$ cat config.mk
export PLATFORM = ihp-sg13g2
export DESIGN_NAME = cpu_run_ctrl_flat
export DESIGN_NICKNAME = d
export VERILOG_FILES = /design/src/rtl/cpu_run_ctrl_if.sv /design/src/rtl/cpu_run_ctrl.sv /design/src/flat_wrapper.sv
export SDC_FILE = /design/constraint.sdc
export NUM_CORES = 1
export LEC_CHECK = 0
export ABC_CLOCK_PERIOD_IN_PS = 2540
export BUFFER_PORTS_ARGS = -buffer_cell sg13g2_buf_2
export CORE_UTILIZATION = 40
export DETAILED_ROUTE_END_ITERATION = 12
export GPL_TIMING_DRIVEN = 1
export PLACE_DENSITY_LB_ADDON = 0.3
export SETUP_SLACK_MARGIN = 0.15
export SYNTH_ARGS = -nofsm -noshare
export SYNTH_HDL_FRONTEND = slang
export SYNTH_SLANG_ARGS = --single-unit
$ cat constraint.sdc
create_clock -name clk -period 2.54 [get_ports clk]
set_input_delay 0.127 -clock clk [delete_from_list [all_inputs] [get_ports clk]]
set_output_delay 0.127 -clock clk [all_outputs]
set_load 0.03 [all_outputs]
$ cat src/rtl/cpu_run_ctrl_if.sv
// Command, breakpoint, retire and pulse signals between the monitor side and cpu_run_ctrl.
// The master drives commands and retire info; the slave (run controller) drives the pulses and status.
interface cpu_run_ctrl_if #(
   parameter int STEP_W = 16
) ();
   logic              init_calib_complete;
   logic              cmd_run;
   logic              cmd_step;
   logic              cmd_stop;
   logic [STEP_W-1:0] step_count;
   logic              brk_en;
   logic [31:0]       brk_addr;
   logic              retire_valid;
   logic [31:0]       retire_pc;
   logic              stall;
   logic              cpu_start;
   logic              quit_cmd;
   logic              busy;
   logic [2:0]        halt_cause;
   logic [STEP_W-1:0] steps_left;

   modport master (
      output init_calib_complete, cmd_run, cmd_step, cmd_stop, step_count,
             brk_en, brk_addr, retire_valid, retire_pc, stall,
      input  cpu_start, quit_cmd, busy, halt_cause, steps_left
   );

   modport slave (
      input  init_calib_complete, cmd_run, cmd_step, cmd_stop, step_count,
             brk_en, brk_addr, retire_valid, retire_pc, stall,
      output cpu_start, quit_cmd, busy, halt_cause, steps_left
   );
endinterface

$ cat src/rtl/cpu_run_ctrl.sv
// Run-control sequencer: turns run/step/stop commands into single-cycle cpu_start / quit_cmd
// pulses, with instruction-count stepping, one PC breakpoint, calibration wait and pipeline drain.
module cpu_run_ctrl #(
   parameter int STEP_W      = 16,
   parameter int DRAIN_CYC   = 6,
   parameter int CAL_TIMEOUT = 0
) (
   input  logic          clk,
   input  logic          rst,
   cpu_run_ctrl_if.slave bus
);
   localparam int TIMER_W = 32;

   typedef enum logic [2:0] {IDLE, WAIT_CAL, START, RUN, QUIT, DRAIN} state_t;
   typedef enum logic [2:0] {
      CAUSE_NONE = 3'd0, CAUSE_STOP = 3'd1, CAUSE_STEP = 3'd2, CAUSE_BRK = 3'd3, CAUSE_CAL = 3'd4
   } cause_t;

   state_t             state, state_nxt;
   cause_t             cause, cause_nxt;
   logic               step_mode, step_mode_nxt;
   logic [STEP_W-1:0]  steps, steps_nxt;
   logic [TIMER_W-1:0] timer, timer_nxt;
   logic               cal_q;
   logic               start_q, quit_q, busy_q;
   logic               start_nxt, quit_nxt, busy_nxt;

   logic              retire_ok, brk_hit, last_step, cal_expired, drain_done;
   logic [STEP_W-1:0] step_load;

   assign retire_ok   = bus.retire_valid & ~bus.stall;
   assign brk_hit     = retire_ok & bus.brk_en & (bus.retire_pc == bus.brk_addr);
   assign last_step   = retire_ok & step_mode & (steps == STEP_W'(1));
   assign step_load   = (bus.step_count == '0) ? STEP_W'(1) : bus.step_count;
   assign cal_expired = (CAL_TIMEOUT != 0) && (timer == TIMER_W'(CAL_TIMEOUT - 1));
   assign drain_done  = (timer == TIMER_W'(DRAIN_CYC - 1));

   // Calibration is registered once; every decision uses the flopped copy.
   // NOTE: sequential state only ever uses <=, so every flop sees pre-edge values of its peers.
   always_ff @(posedge clk) begin
      if (rst) begin
         state     <= IDLE;
         cause     <= CAUSE_NONE;
         step_mode <= 1'b0;
         steps     <= '0;
         timer     <= '0;
         cal_q     <= 1'b0;
         start_q   <= 1'b0;
         quit_q    <= 1'b0;
         busy_q    <= 1'b0;
      end else begin
         state     <= state_nxt;
         cause     <= cause_nxt;
         step_mode <= step_mode_nxt;
         steps     <= steps_nxt;
         timer     <= timer_nxt;
         cal_q     <= bus.init_calib_complete;
         start_q   <= start_nxt;
         quit_q    <= quit_nxt;
         busy_q    <= busy_nxt;
      end
   end

   // NOTE: every signal written here gets a default first, so no path can infer a latch.
   always_comb begin
      state_nxt     = state;
      cause_nxt     = cause;
      step_mode_nxt = step_mode;
      steps_nxt     = steps;
      case (state)
         IDLE: begin
            if (!bus.cmd_stop && (bus.cmd_step || bus.cmd_run)) begin
               step_mode_nxt = bus.cmd_step;
               steps_nxt     = bus.cmd_step ? step_load : '0;
               cause_nxt     = CAUSE_NONE;
               state_nxt     = cal_q ? START : WAIT_CAL;
            end
         end
         WAIT_CAL: begin
            if (bus.cmd_stop) begin
               state_nxt = IDLE;
               cause_nxt = CAUSE_STOP;
               steps_nxt = '0;
            end else if (cal_q) begin
               state_nxt = START;
            end else if (cal_expired) begin
               state_nxt = IDLE;
               cause_nxt = CAUSE_CAL;
               steps_nxt = '0;
            end
         end
         START: begin
            state_nxt = bus.cmd_stop ? QUIT : RUN;
            if (bus.cmd_stop) cause_nxt = CAUSE_STOP;
         end
         RUN: begin
            if (retire_ok && step_mode && steps != '0) steps_nxt = steps - STEP_W'(1);
            // Stop outranks a breakpoint, which outranks the final step.
            if (bus.cmd_stop) begin
               state_nxt = QUIT;
               cause_nxt = CAUSE_STOP;
            end else if (brk_hit) begin
               state_nxt = QUIT;
               cause_nxt = CAUSE_BRK;
            end else if (last_step) begin
               state_nxt = QUIT;
               cause_nxt = CAUSE_STEP;
            end
         end
         QUIT:  state_nxt = DRAIN;
         DRAIN: begin
            if (drain_done) begin
               state_nxt = IDLE;
               steps_nxt = '0;
            end
         end
         default: state_nxt = IDLE;
      endcase
      timer_nxt = (state_nxt == state && (state == WAIT_CAL || state == DRAIN))
                  ? timer + TIMER_W'(1) : '0;
   end

   // The quit pulse is issued from the QUIT state and so lands on the first DRAIN cycle.
   always_comb begin
      start_nxt = (state_nxt == START);
      quit_nxt  = (state == QUIT);
      busy_nxt  = (state != IDLE);
   end

   assign bus.cpu_start  = start_q;
   assign bus.quit_cmd   = quit_q;
   assign bus.busy       = busy_q;
   assign bus.halt_cause = cause;
   assign bus.steps_left = steps;
endmodule

$ cat src/flat_wrapper.sv
// flat-port wrapper written by rule: the top's interface ports become plain ports
module cpu_run_ctrl_flat 
#(
   parameter int STEP_W      = 16,
   parameter int DRAIN_CYC   = 6,
   parameter int CAL_TIMEOUT = 0
)
  (clk, rst, bus_init_calib_complete, bus_cmd_run, bus_cmd_step, bus_cmd_stop, bus_step_count, bus_brk_en, bus_brk_addr, bus_retire_valid, bus_retire_pc, bus_stall, bus_cpu_start, bus_quit_cmd, bus_busy, bus_halt_cause, bus_steps_left);
  cpu_run_ctrl_if #(.STEP_W(STEP_W)) bus_i ();
  input  logic clk;
  input  logic rst;
  input wire logic [$bits(bus_i.init_calib_complete)-1:0] bus_init_calib_complete;
  input wire logic [$bits(bus_i.cmd_run)-1:0] bus_cmd_run;
  input wire logic [$bits(bus_i.cmd_step)-1:0] bus_cmd_step;
  input wire logic [$bits(bus_i.cmd_stop)-1:0] bus_cmd_stop;
  input wire logic [$bits(bus_i.step_count)-1:0] bus_step_count;
  input wire logic [$bits(bus_i.brk_en)-1:0] bus_brk_en;
  input wire logic [$bits(bus_i.brk_addr)-1:0] bus_brk_addr;
  input wire logic [$bits(bus_i.retire_valid)-1:0] bus_retire_valid;
  input wire logic [$bits(bus_i.retire_pc)-1:0] bus_retire_pc;
  input wire logic [$bits(bus_i.stall)-1:0] bus_stall;
  output wire logic [$bits(bus_i.cpu_start)-1:0] bus_cpu_start;
  output wire logic [$bits(bus_i.quit_cmd)-1:0] bus_quit_cmd;
  output wire logic [$bits(bus_i.busy)-1:0] bus_busy;
  output wire logic [$bits(bus_i.halt_cause)-1:0] bus_halt_cause;
  output wire logic [$bits(bus_i.steps_left)-1:0] bus_steps_left;
  assign bus_i.init_calib_complete = bus_init_calib_complete;
  assign bus_i.cmd_run = bus_cmd_run;
  assign bus_i.cmd_step = bus_cmd_step;
  assign bus_i.cmd_stop = bus_cmd_stop;
  assign bus_i.step_count = bus_step_count;
  assign bus_i.brk_en = bus_brk_en;
  assign bus_i.brk_addr = bus_brk_addr;
  assign bus_i.retire_valid = bus_retire_valid;
  assign bus_i.retire_pc = bus_retire_pc;
  assign bus_i.stall = bus_stall;
  assign bus_cpu_start = bus_i.cpu_start;
  assign bus_quit_cmd = bus_i.quit_cmd;
  assign bus_busy = bus_i.busy;
  assign bus_halt_cause = bus_i.halt_cause;
  assign bus_steps_left = bus_i.steps_left;
  cpu_run_ctrl #(.STEP_W(STEP_W), .DRAIN_CYC(DRAIN_CYC), .CAL_TIMEOUT(CAL_TIMEOUT)) u_core (.clk(clk), .rst(rst), .bus(bus_i));
endmodule
======== Word level (Yosys, flattened, before mapping) ========
Index checks and enable logic that the tools add are counted.
word-level totals
  bits of input ports ..................... 89
  word-level logic and storage cells ...... 75
  flip-flop bits (word level) ............. 59
cells by class
  equality and inequality tests ........... 16
  multiplexer cells ....................... 23
  add/sub/neg operators ................... 2
  reduce and logical (&&, ||, !) cells .... 18
  bitwise logic cells ..................... 7
operators with widths
  operator                                                                 number
  16-bit two-way mux                                                       6
  16-bit one-hot mux with 4 select lines                                   1
  3-bit two-way mux                                                        13
  32-bit by 1-bit adder with 32-bit output, second input constant          1
  32-bit by 3-bit equality test with 1-bit output, second input constant   1
  32-bit equality test                                                     1
  3-bit one-hot mux with 6 select lines                                    1
  16-bit by 1-bit equality test with 1-bit output, second input constant   1
  16-bit logical NOT                                                       1
  16-bit nonzero test                                                      1
  16-bit by 1-bit subtractor with 16-bit output, second input constant     1
  3-bit by 2-bit equality test with 1-bit output, second input constant    3
  3-bit one-hot mux with 3 select lines                                    1
  2-bit by 1-bit inequality test with 1-bit output, second input constant  4
  4-bit nonzero test                                                       2
  3-bit equality test, second input constant                               2
  1-bit bitwise AND                                                        5
  5-bit AND reduction                                                      1
  1-bit logical AND                                                        4
  4-bit by 2-bit inequality test with 1-bit output, second input constant  1
  4-bit AND reduction                                                      1
  2-bit OR reduction                                                       2
  3-bit by 1-bit equality test with 1-bit output, second input constant    1
  3-bit equality test                                                      1
  8 further kinds                                                          10

======== Longest topological paths before layout ========
Gate-level depths: netlist of run 1.
  word-level depth ........................ 12
  gate-level depth with buffers ........... 9

======== Worst setup path before layout of run 1 ========
Ideal clock, no wire load.
  kind .................................... reg2reg
  start point ............................. register u_core.timer[0]
  end point ............................... register u_core.timer[27]
  data required time ...................... 2415 ps
  clock period less this slack ............ 1443 ps
  slack ................................... 1097 ps
  path buffers ............................ 3
  arrival ................................. 1319 ps
  cell stages (with the launch flop) ...... 10
  cell sequence ........................... dfrbpq_1 -> buf_8 -> and4_1 -> buf_8 -> nand4_1 -> buf_4 -> nor4_2 -> nand4_1 -> xnor2_1 -> nor2b_1
between the ends
  word-level cells in the longest chain between the ends .. 7
RTL lines
  item                                             RTL line             text
  start, declared                                  cpu_run_ctrl.sv:23   logic [TIMER_W-1:0] timer, timer_nxt;
  start signal, assigned                           cpu_run_ctrl.sv:56   timer <= timer_nxt;
  32-bit by 3-bit equality test with 1-bit output  cpu_run_ctrl.sv:36   assign drain_done = (timer == TIMER_W'(DRAIN_CYC - 1));
  3-bit two-way mux                                cpu_run_ctrl.sv:112  if (drain_done) begin
  3-bit one-hot mux with 6 select lines            cpu_run_ctrl.sv:70   case (state)
  3-bit equality test                              cpu_run_ctrl.sv:119  timer_nxt = (state_nxt == state && (state == WAIT_CAL || state == DRAIN))
  1-bit logical AND                                cpu_run_ctrl.sv:119
  1-bit NOT (no line)                              -
  2-bit OR reduction (no line)                     -
Several ways; a longest one is shown, not always the timed one.
A chain may end at the register's enable or synchronous reset.

======== Worst setup path after layout of run 1 ========
  start point ............................. register u_core.timer[0]
  end point ............................... register u_core.timer[31]
Same word-level chain as after synthesis.

==> results of run 1 <==
[cells in the final DEF, fill, tap and decap left out, types with 2 or more instances in the layout]
master	instances
sg13g2_a21o_1	3
sg13g2_or2_1	4
sg13g2_mux2_1	3
sg13g2_a21oi_1	20
sg13g2_o21ai_1	22
sg13g2_dfrbpq_1	58
sg13g2_nor2_2	2
sg13g2_or3_1	6
sg13g2_buf_2	110
sg13g2_and3_1	3
sg13g2_xnor2_1	39
sg13g2_nand2b_1	5
sg13g2_xor2_1	24
sg13g2_inv_1	16
sg13g2_a22oi_1	11
sg13g2_dlygate4sd3_1	2
sg13g2_nor2_1	48
sg13g2_a221oi_1	2
sg13g2_and4_1	5
sg13g2_nor4_1	20
sg13g2_and2_1	8
sg13g2_or4_1	11
sg13g2_nand3_1	14
sg13g2_nand2_1	40
sg13g2_nand4_1	17
sg13g2_nor3_1	28
sg13g2_nor2b_1	12
sg13g2_buf_8	16
sg13g2_buf_1	22
sg13g2_tiehi	58
[cell usage after synthesis]
cell type         n
sg13g2_dfrbpq_1  58
sg13g2_nor2_1    48
sg13g2_nand2_1   40
sg13g2_xnor2_1   39
sg13g2_nor3_1    28
sg13g2_xor2_1    24
sg13g2_o21ai_1   22
sg13g2_a21oi_1   20
sg13g2_nor4_1    20
sg13g2_nand4_1   17
sg13g2_nand3_1   14
sg13g2_buf_2     13
sg13g2_buf_1     12
sg13g2_nor2b_1   12
sg13g2_a22oi_1   11
sg13g2_or4_1     11
sg13g2_inv_1     10
sg13g2_and2_1     8
sg13g2_or3_1      6
sg13g2_and4_1     5
sg13g2_nand2b_1   5
sg13g2_or2_1      4
sg13g2_a21o_1     3
sg13g2_and3_1     3
sg13g2_buf_4      3
sg13g2_buf_8      3
sg13g2_mux2_1     3
sg13g2_a221oi_1   2
sg13g2_nor2_2     2
sg13g2_nand3b_1   1
sg13g2_nor3_2     1
sg13g2_nor4_2     1
sg13g2_tiehi      1
sg13g2_tielo      1
[repair_timing]
item                      in CTS  in global routing
hold endpoints to repair       3                  0
setup buffers                  0                  0
hold buffers                   2                  0
[metal layers]
layer	vias up	wire length [µm]
Metal5	-	0
Metal4	0	511
Metal3	94	5790
Metal2	1558	8310
Metal1	1918	-
[final cells by class]
| cell class | count | share of cell area |
|---|---|---|
| clock buffer | 17 | 0.0457 |
| clock inverter | 6 | 0.00381 |
| inverter | 10 | 0.00634 |
| multi-input combinational | 350 | 0.424 |
| sequential | 58 | 0.331 |
| tie | 59 | 0.0499 |
| timing repair buffer | 134 | 0.139 |
[kinds of logic after synthesis]
family                 after synthesis
XOR/XNOR                            63
multiplexers                         3
AO/OA/AOI/OAI                       58
AND/OR/NAND/NOR                    226
buffers and inverters               41
flip-flops                          58
other                                2
[stage by stage]
step,area (µm²),utilization,total power (W),worst slack (ns)
2_1_floorplan,7280,-,0.00146,1.10
3_3_place_gp,8120,0.484,0.00155,0.762
3_5_place_dp,8120,0.484,0.00156,0.745
4_1_cts,8580,0.511,0.00232,0.733
5_1_grt,8580,0.511,0.00240,0.536
6_report,8580,0.511,0.00231,0.718
[power groups by stage]
| stage | combinational (W) | sequential [W] | clock (W) |
|---|---|---|---|
| CTS | 0.000268 | 0.00128 | 0.000777 |
| global placement | 0.000259 | 0.00129 | 0 |
| finish | 0.000270 | 0.00128 | 0.000759 |
| floorplan | 0.000154 | 0.00130 | 0 |
| detailed placement | 0.000264 | 0.00129 | 0 |
| global route | 0.000298 | 0.00128 | 0.000824 |
[worst register-to-register path, stage delays in order (launching register included)]
cell	delay, ns
sg13g2_dfrbpq_1	0.24
sg13g2_and4_1	0.27
sg13g2_nand4_1	0.36
sg13g2_nor4_2	0.41
sg13g2_nand4_1	0.23
sg13g2_xor2_1	0.14
sg13g2_nor2_2	0.05
[flip-flops by register name, indices dropped and copies added (netlist names)]
name and count:
u_core.bus.busy 1, u_core.bus.cpu_start 1, u_core.bus.halt_cause 2, u_core.bus.quit_cmd 1, u_core.bus.steps_left 16, u_core.cal_q 1
u_core.state 3, u_core.step_mode 1, u_core.timer 32
[path summary, 6_finish.rpt]
kind	slack, ns	start	end
setup / recovery	0.72	u_core.timer[0]$_SDFF_PP0_	u_core.timer[31]$_SDFF_PP0_
hold / removal	0.02	bus_cmd_step	u_core.step_mode$_SDFFE_PP0P_
setup reg to reg	0.72	u_core.timer[0]$_SDFF_PP0_	u_core.timer[31]$_SDFF_PP0_
hold reg to reg	0.31	u_core.cal_q$_SDFF_PP0_	u_core.bus.cpu_start$_SDFF_PP0_
==> impl_metrics.json, run 1 <==
{
  "status": "finished with violations",
  "violations": "max-fanout violations",
  "floorplan.io_pins": 111,
  "ctsResizeCount": 0,
  "cp.buffers_inverters": 0,
  "finalWirelength_mm": 14.6,
  "tns_ns": 0,
  "achievable-frequency_mhz": 549,
  "clock-skew-final_ns": 0.0108,
  "number_of_warning_messages_in_the_yosys_log": 1,
  "crit_path_frequent_cell": "sg13g2_nand4_1",
  "antenna_cells": 0,
  "route.detailed.vias_per_inst": 5.63,
  "dieHeight_um": 166,
  "layout-drive-gt1-share": 0.207,
  "wl_per_cell_um": 23.0,
  "synthesized_instance_count": 451,
  "timing.reg2reg.worst_path_depth": 6,
  "pwr-share-comb": 0.117,
  "place_hpwl_mm": 11.9,
  "synth_area_per_cell_um2": 15.2,
  "final-setup-viol-count": 0,
  "global_route.overflow_total": 0,
  "ys_seq_elements": 58,
  "timing.final.hold_violations": 0,
  "io_buffers": 109,
  "synth_xor_area_frac": 0.133,
  "pin_count_of_the_biggest_net_entering_global_routing": 17,
  "cts_tree": "done",
  "pins_over_their_slew_limit": 0,
  "die_width_um": 166,
  "via_count": 3570,
  "finalCriticalPeriod_ns": 1.82,
  "cell_internal_power_dissipation_w": 0.00186,
  "relSlewSlack": 0.821,
  "fillCellCount": 999,
  "pwr_density_nw_per_um2": 269,
  "type_of_the_most_critical_hold_path": "input pin to flip-flop",
  "max-cap-violations": 0,
  "synth_area_um2": 6870,
  "timing.critical_path.cells": "and4_1 -> nand4_1 -> nor4_2 -> nand4_1 -> xor2_1 -> nor2_2",
  "arrival_ns": 2.03,
  "power.switching_fraction": 0.193,
  "antenna_found_initial": 0,
  "dieArea_um2": 27600,
  "gr-usage-metal2": 0.199,
  "clock_latency_ns": 0.33,
  "muxShareOfSynthArea": 0.00792,
  "cts_root_buf": "sg13g2_buf_4",
  "replace_congestion": 0.578,
  "clock_sink_count": 58,
  "detail-route-antenna-nets": 0,
  "drtPass1Iterations": 4,
  "initialDrtViolationCount": 189,
  "groute.layer.metal4.usage": 0.000821,
  "grt_first_pass_wirelength_mm": 23.2,
  "gr-max-usage-layer": "Metal2",
  "post_layout_net_count": 719,
  "seqCellArea_um2": 2840,
  "cts.path.max_buffers": 2,
  "critical_path_cell_count": 6,
  "area.growth.synth_to_final_pct": 24.9,
  "instances_no_fill": 634,
  "track_usage": 0.0730,
  "numCtsBuffers": 17,
  "num_rows": 34,
  "timing_worst_setup_path_type": "flip-flop to flip-flop",
  "drc_errors": 0,
  "fp.coreArea_um2": 16800,
  "vdd.ir_drop.worst_mv": 4.12,
  "worst_hold_slack_ns": 0.0234,
  "hold_depth": 3,
  "seq_power_share": 0.555,
  "worst_path_cell_with_the_longest_stage_delay": "sg13g2_nor4_2",
  "cts_max_level": 4,
  "synth_top_area_cell": "sg13g2_dfrbpq_1",
  "grt_setup_unrepaired": "false",
  "layout_worst_path_cycle_share": 0.717,
  "clock_pin_slew_of_the_registers_on_the_worst_case_setup_and_hold_paths_ns": 0.03,
  "path_max_fanout": 8,
  "critPathMaxStageDelay_ns": 0.41,
  "synth_largest_type_area_fraction": 0.414,
  "first_global_vias": 3649,
  "tap-cell-count": 0,
  "part_of_the_total_power_dissipated_in_the_clock_network": 0.329,
  "worst_setup_path_end_kind": "flip-flop",
  "crit_family": "simple AND/OR/NAND/NOR gates",
  "critPathRequiredTime_ns": 2.75,
  "synth_comb_area_leader": "simple AND/OR/NAND/NOR gates",
  "initial_standard_cell_utilization_of_the_core": 0.409,
  "fanout_violations": 1,
  "setup.worst_path.start_class": "flip-flop",
  "leakage_nw": 548,
  "yosysSeqAreaShare": 0.414,
  "synth_simple_gate_area_frac": 0.306,
  "total_switching_power_w": 0.000445,
  "multi_input_logic_area_um2": 3640,
  "synthDistinctLibCells": 34,
  "synth_compound_gate_area_share": 0.0826,
  "placed_cells_incl_taps": 609,
  "netlist_top_cells_area": "sg13g2_dfrbpq_1 (41%), sg13g2_xnor2_1 (8.2%), sg13g2_nor2_1 (5.1%), sg13g2_xor2_1 (5.1%), sg13g2_nand2_1 (4.2%)",
  "groute.layer.metal3.usage": 0.104,
  "worst-slew-pin-transition_ns": 0.448
}
(Power assumes the default switching activity.)
==> inputs of run 2 (changes only) <==
ABC_CLOCK_PERIOD_IN_PS = 1760   (was 2540)
clock period = 1.76 ns   (was 2.54 ns; I/O delays follow)
==> run 2 against run 1 <==
The run still ends with max-fanout violations unresolved. Total power is 45% higher. Final area up 2.9%. Routed wire length rose by 2.1%. Non-clock buffer count grew 18. Global-route usage about the same. Sequential power increased by 45%. Clock skew is 0.0068 ns lower. Critical path depth is 4 higher. Die area did not move. Fmax increased by 19%. Count of clock-buffer cells in the layout stayed put. Sequential cell count is the same. Critical endpoint is now u_core.bus.steps_left[4]$_SDFFE_PP0P_. Highest routed layer is now Metal5.
==> impl_metrics.json, run 2 (synthesis results as in run 1) <==
{
  "critPathMaxStageDelay_ns": 0.22,
  "vdd.ir_drop.worst_mv": 5.11,
  "pwr_density_nw_per_um2": 379,
  "instances_no_fill": 652,
  "io_buffers": 109,
  "drtPass1Iterations": 4,
  "final_cell_mix": "sg13g2_buf_2 (115), sg13g2_tiehi (58), sg13g2_dfrbpq_1 (56), sg13g2_nor2_1 (48), sg13g2_nand2_1 (40)",
  "detail-route-antenna-nets": 0,
  "timing.critical_path.cells": "nor4_2 -> nand4_1 -> buf_2 -> or3_1 -> a21o_2 -> buf_1 -> buf_2 -> buf_1 -> nor3_1 -> o21ai_1",
  "pins_over_their_slew_limit": 0,
  "floorplan.io_pins": 111,
  "violations": "max-fanout violations",
  "clock_pin_slew_of_the_registers_on_the_worst_case_setup_and_hold_paths_ns": 0.03,
  "worst-slew-pin-transition_ns": 0.345,
  "drc_errors": 0,
  "crit_family": "simple AND/OR/NAND/NOR gates",
  "critPathRequiredTime_ns": 1.97,
  "finalCriticalPeriod_ns": 1.53,
  "type_of_the_most_critical_hold_path": "input pin to flip-flop",
  "largest_register_ff_count": 32,
  "cts_root_buf": "sg13g2_buf_4",
  "finalWirelength_mm": 14.9,
  "via_count": 3648,
  "leakage_nw": 535,
  "fanout_violations": 1,
  "layout_worst_path_cycle_share": 0.872,
  "cp.buffers_inverters": 4,
  "status": "finished with violations",
  "worst_setup_path_end_kind": "flip-flop",
  "fillCellCount": 1006,
  "place_area_um2": 8240,
  "die_width_um": 166,
  "clock_sink_count": 58,
  "max-cap-violations": 0,
  "track_usage": 0.0728,
  "arrival_ns": 1.75,
  "initialDrtViolationCount": 224,
  "antenna_found_initial": 0,
  "achievable-frequency_mhz": 652,
  "cts_tree": "done",
  "grt_first_pass_wirelength_mm": 23.3,
  "worst_hold_slack_ns": 0.0423,
  "post_layout_net_count": 737,
  "final_common_cell": "sg13g2_buf_2",
  "layout-drive-gt1-share": 0.227,
  "antenna_cells": 0,
  "post-route-cell-area_um2": 8830,
  "grt_setup_unrepaired": "true",
  "pin_count_of_the_biggest_net_entering_global_routing": 17,
  "route.detailed.vias_per_inst": 5.60,
  "global_route.overflow_total": 0,
  "area.growth.synth_to_final_pct": 28.4,
  "cts.path.max_buffers": 2,
  "dieArea_um2": 27600,
  "top_register": "u_core.timer",
  "path_max_fanout": 8,
  "cts_max_level": 4,
  "clock-skew-final_ns": 0.00401,
  "timing.final.hold_violations": 0,
  "placed_cells_incl_taps": 623,
  "clock_latency_ns": 0.33,
  "num_rows": 34,
  "final_util": 0.526,
  "replace_congestion": 0.567,
  "tap-cell-count": 0,
  "initial_standard_cell_utilization_of_the_core": 0.409,
  "wl_per_cell_um": 22.9,
  "fp.coreArea_um2": 16800,
  "dieHeight_um": 166,
  "worst_path_cell_with_the_longest_stage_delay": "sg13g2_dfrbpq_1",
  "final-setup-viol-count": 0,
  "tns_ns": 0,
  "place_hpwl_mm": 12.0,
  "timing_worst_setup_path_type": "flip-flop to flip-flop",
  "first_global_vias": 3662,
  "setup.worst_path.start_class": "flip-flop",
  "numCtsBuffers": 17,
  "relSlewSlack": 0.863
}
==> run 2: cell types whose count changed in the layout (fill, tap and decap cells not counted), moves of 2 or more <==
cell             delta
sg13g2_dfrbpq_1     -2
sg13g2_nor3_1       -2
sg13g2_nor4_2       +5
sg13g2_buf_1       +11
sg13g2_nor4_1       -5
sg13g2_buf_2        +5
sg13g2_dfrbpq_2     +2
sg13g2_nor3_2       +2
==> run 2: repair_timing <==
item,CTS,global route
endpoints found under the setup margin,5,38
pin swaps,1,6
endpoints found under the hold margin,2,0
hold buffers,3,0
setup buffers,1,2
resized for setup,2,13
==> run 2: layer usage <==
| metal | part of all wire | wire, µm | up-vias | global-route usage |
|---|---|---|---|---|
| Metal1 | - | - | 1957 | - |
| Metal2 | 0.57 | 8540 | 1613 | 0.198 |
| Metal3 | 0.40 | 6030 | 76 | 0.104 |
| Metal4 | 0.022 | 333 | 2 | 0 |
| Metal5 | 0.00020 | 3 | - | 0 |
==> run 2: final timing paths <==
path                         startpoint                               endpoint  slack (ns)  cells after the start
max          u_core.timer[1]$_SDFF_PP0_  u_core.bus.steps_left[4]$_SDFFE_PP0P_        0.23                     10
min                   bus_step_count[1]  u_core.bus.steps_left[1]$_SDFFE_PP0P_        0.04                      4
max reg2reg  u_core.timer[1]$_SDFF_PP0_  u_core.bus.steps_left[4]$_SDFFE_PP0P_        0.23                     10
min reg2reg     u_core.cal_q$_SDFF_PP0_        u_core.bus.cpu_start$_SDFF_PP0_        0.30                      1
==> run 2: cell type report <==
cell class,instances,area (µm²),share of cell area
clock buffer,17,392,0.0444
clock inverter,6,32.7,0.00370
inverter,10,54.4,0.00617
multi-input combinational,350,3720,0.421
sequential,58,2840,0.322
tie,59,428,0.0485
timing repair buffer,152,1360,0.154
==> run 2: tightest hold or removal path, stage by stage <==
cell            delay (ns)
sg13g2_buf_2          0.06
sg13g2_a22oi_1        0.06
sg13g2_or4_1          0.09
sg13g2_o21ai_1        0.04
==> run 2: stage by stage <==
step / total power [W] / setup WS (ns)
after floorplan: 0.00210 / 0.317
after global placement: 0.00225 / 0.165
after detailed placement: 0.00225 / 0.129
after CTS: 0.00336 / 0.161
after global routing: 0.00347 / 0.109
final: 0.00334 / 0.226
==> run 2: report_power, final <==
group	internal (W)	switching, W
Combinational	0.000180	0.000223
Clock	0.000694	0.000396
Sequential	0.00183	0.0000226
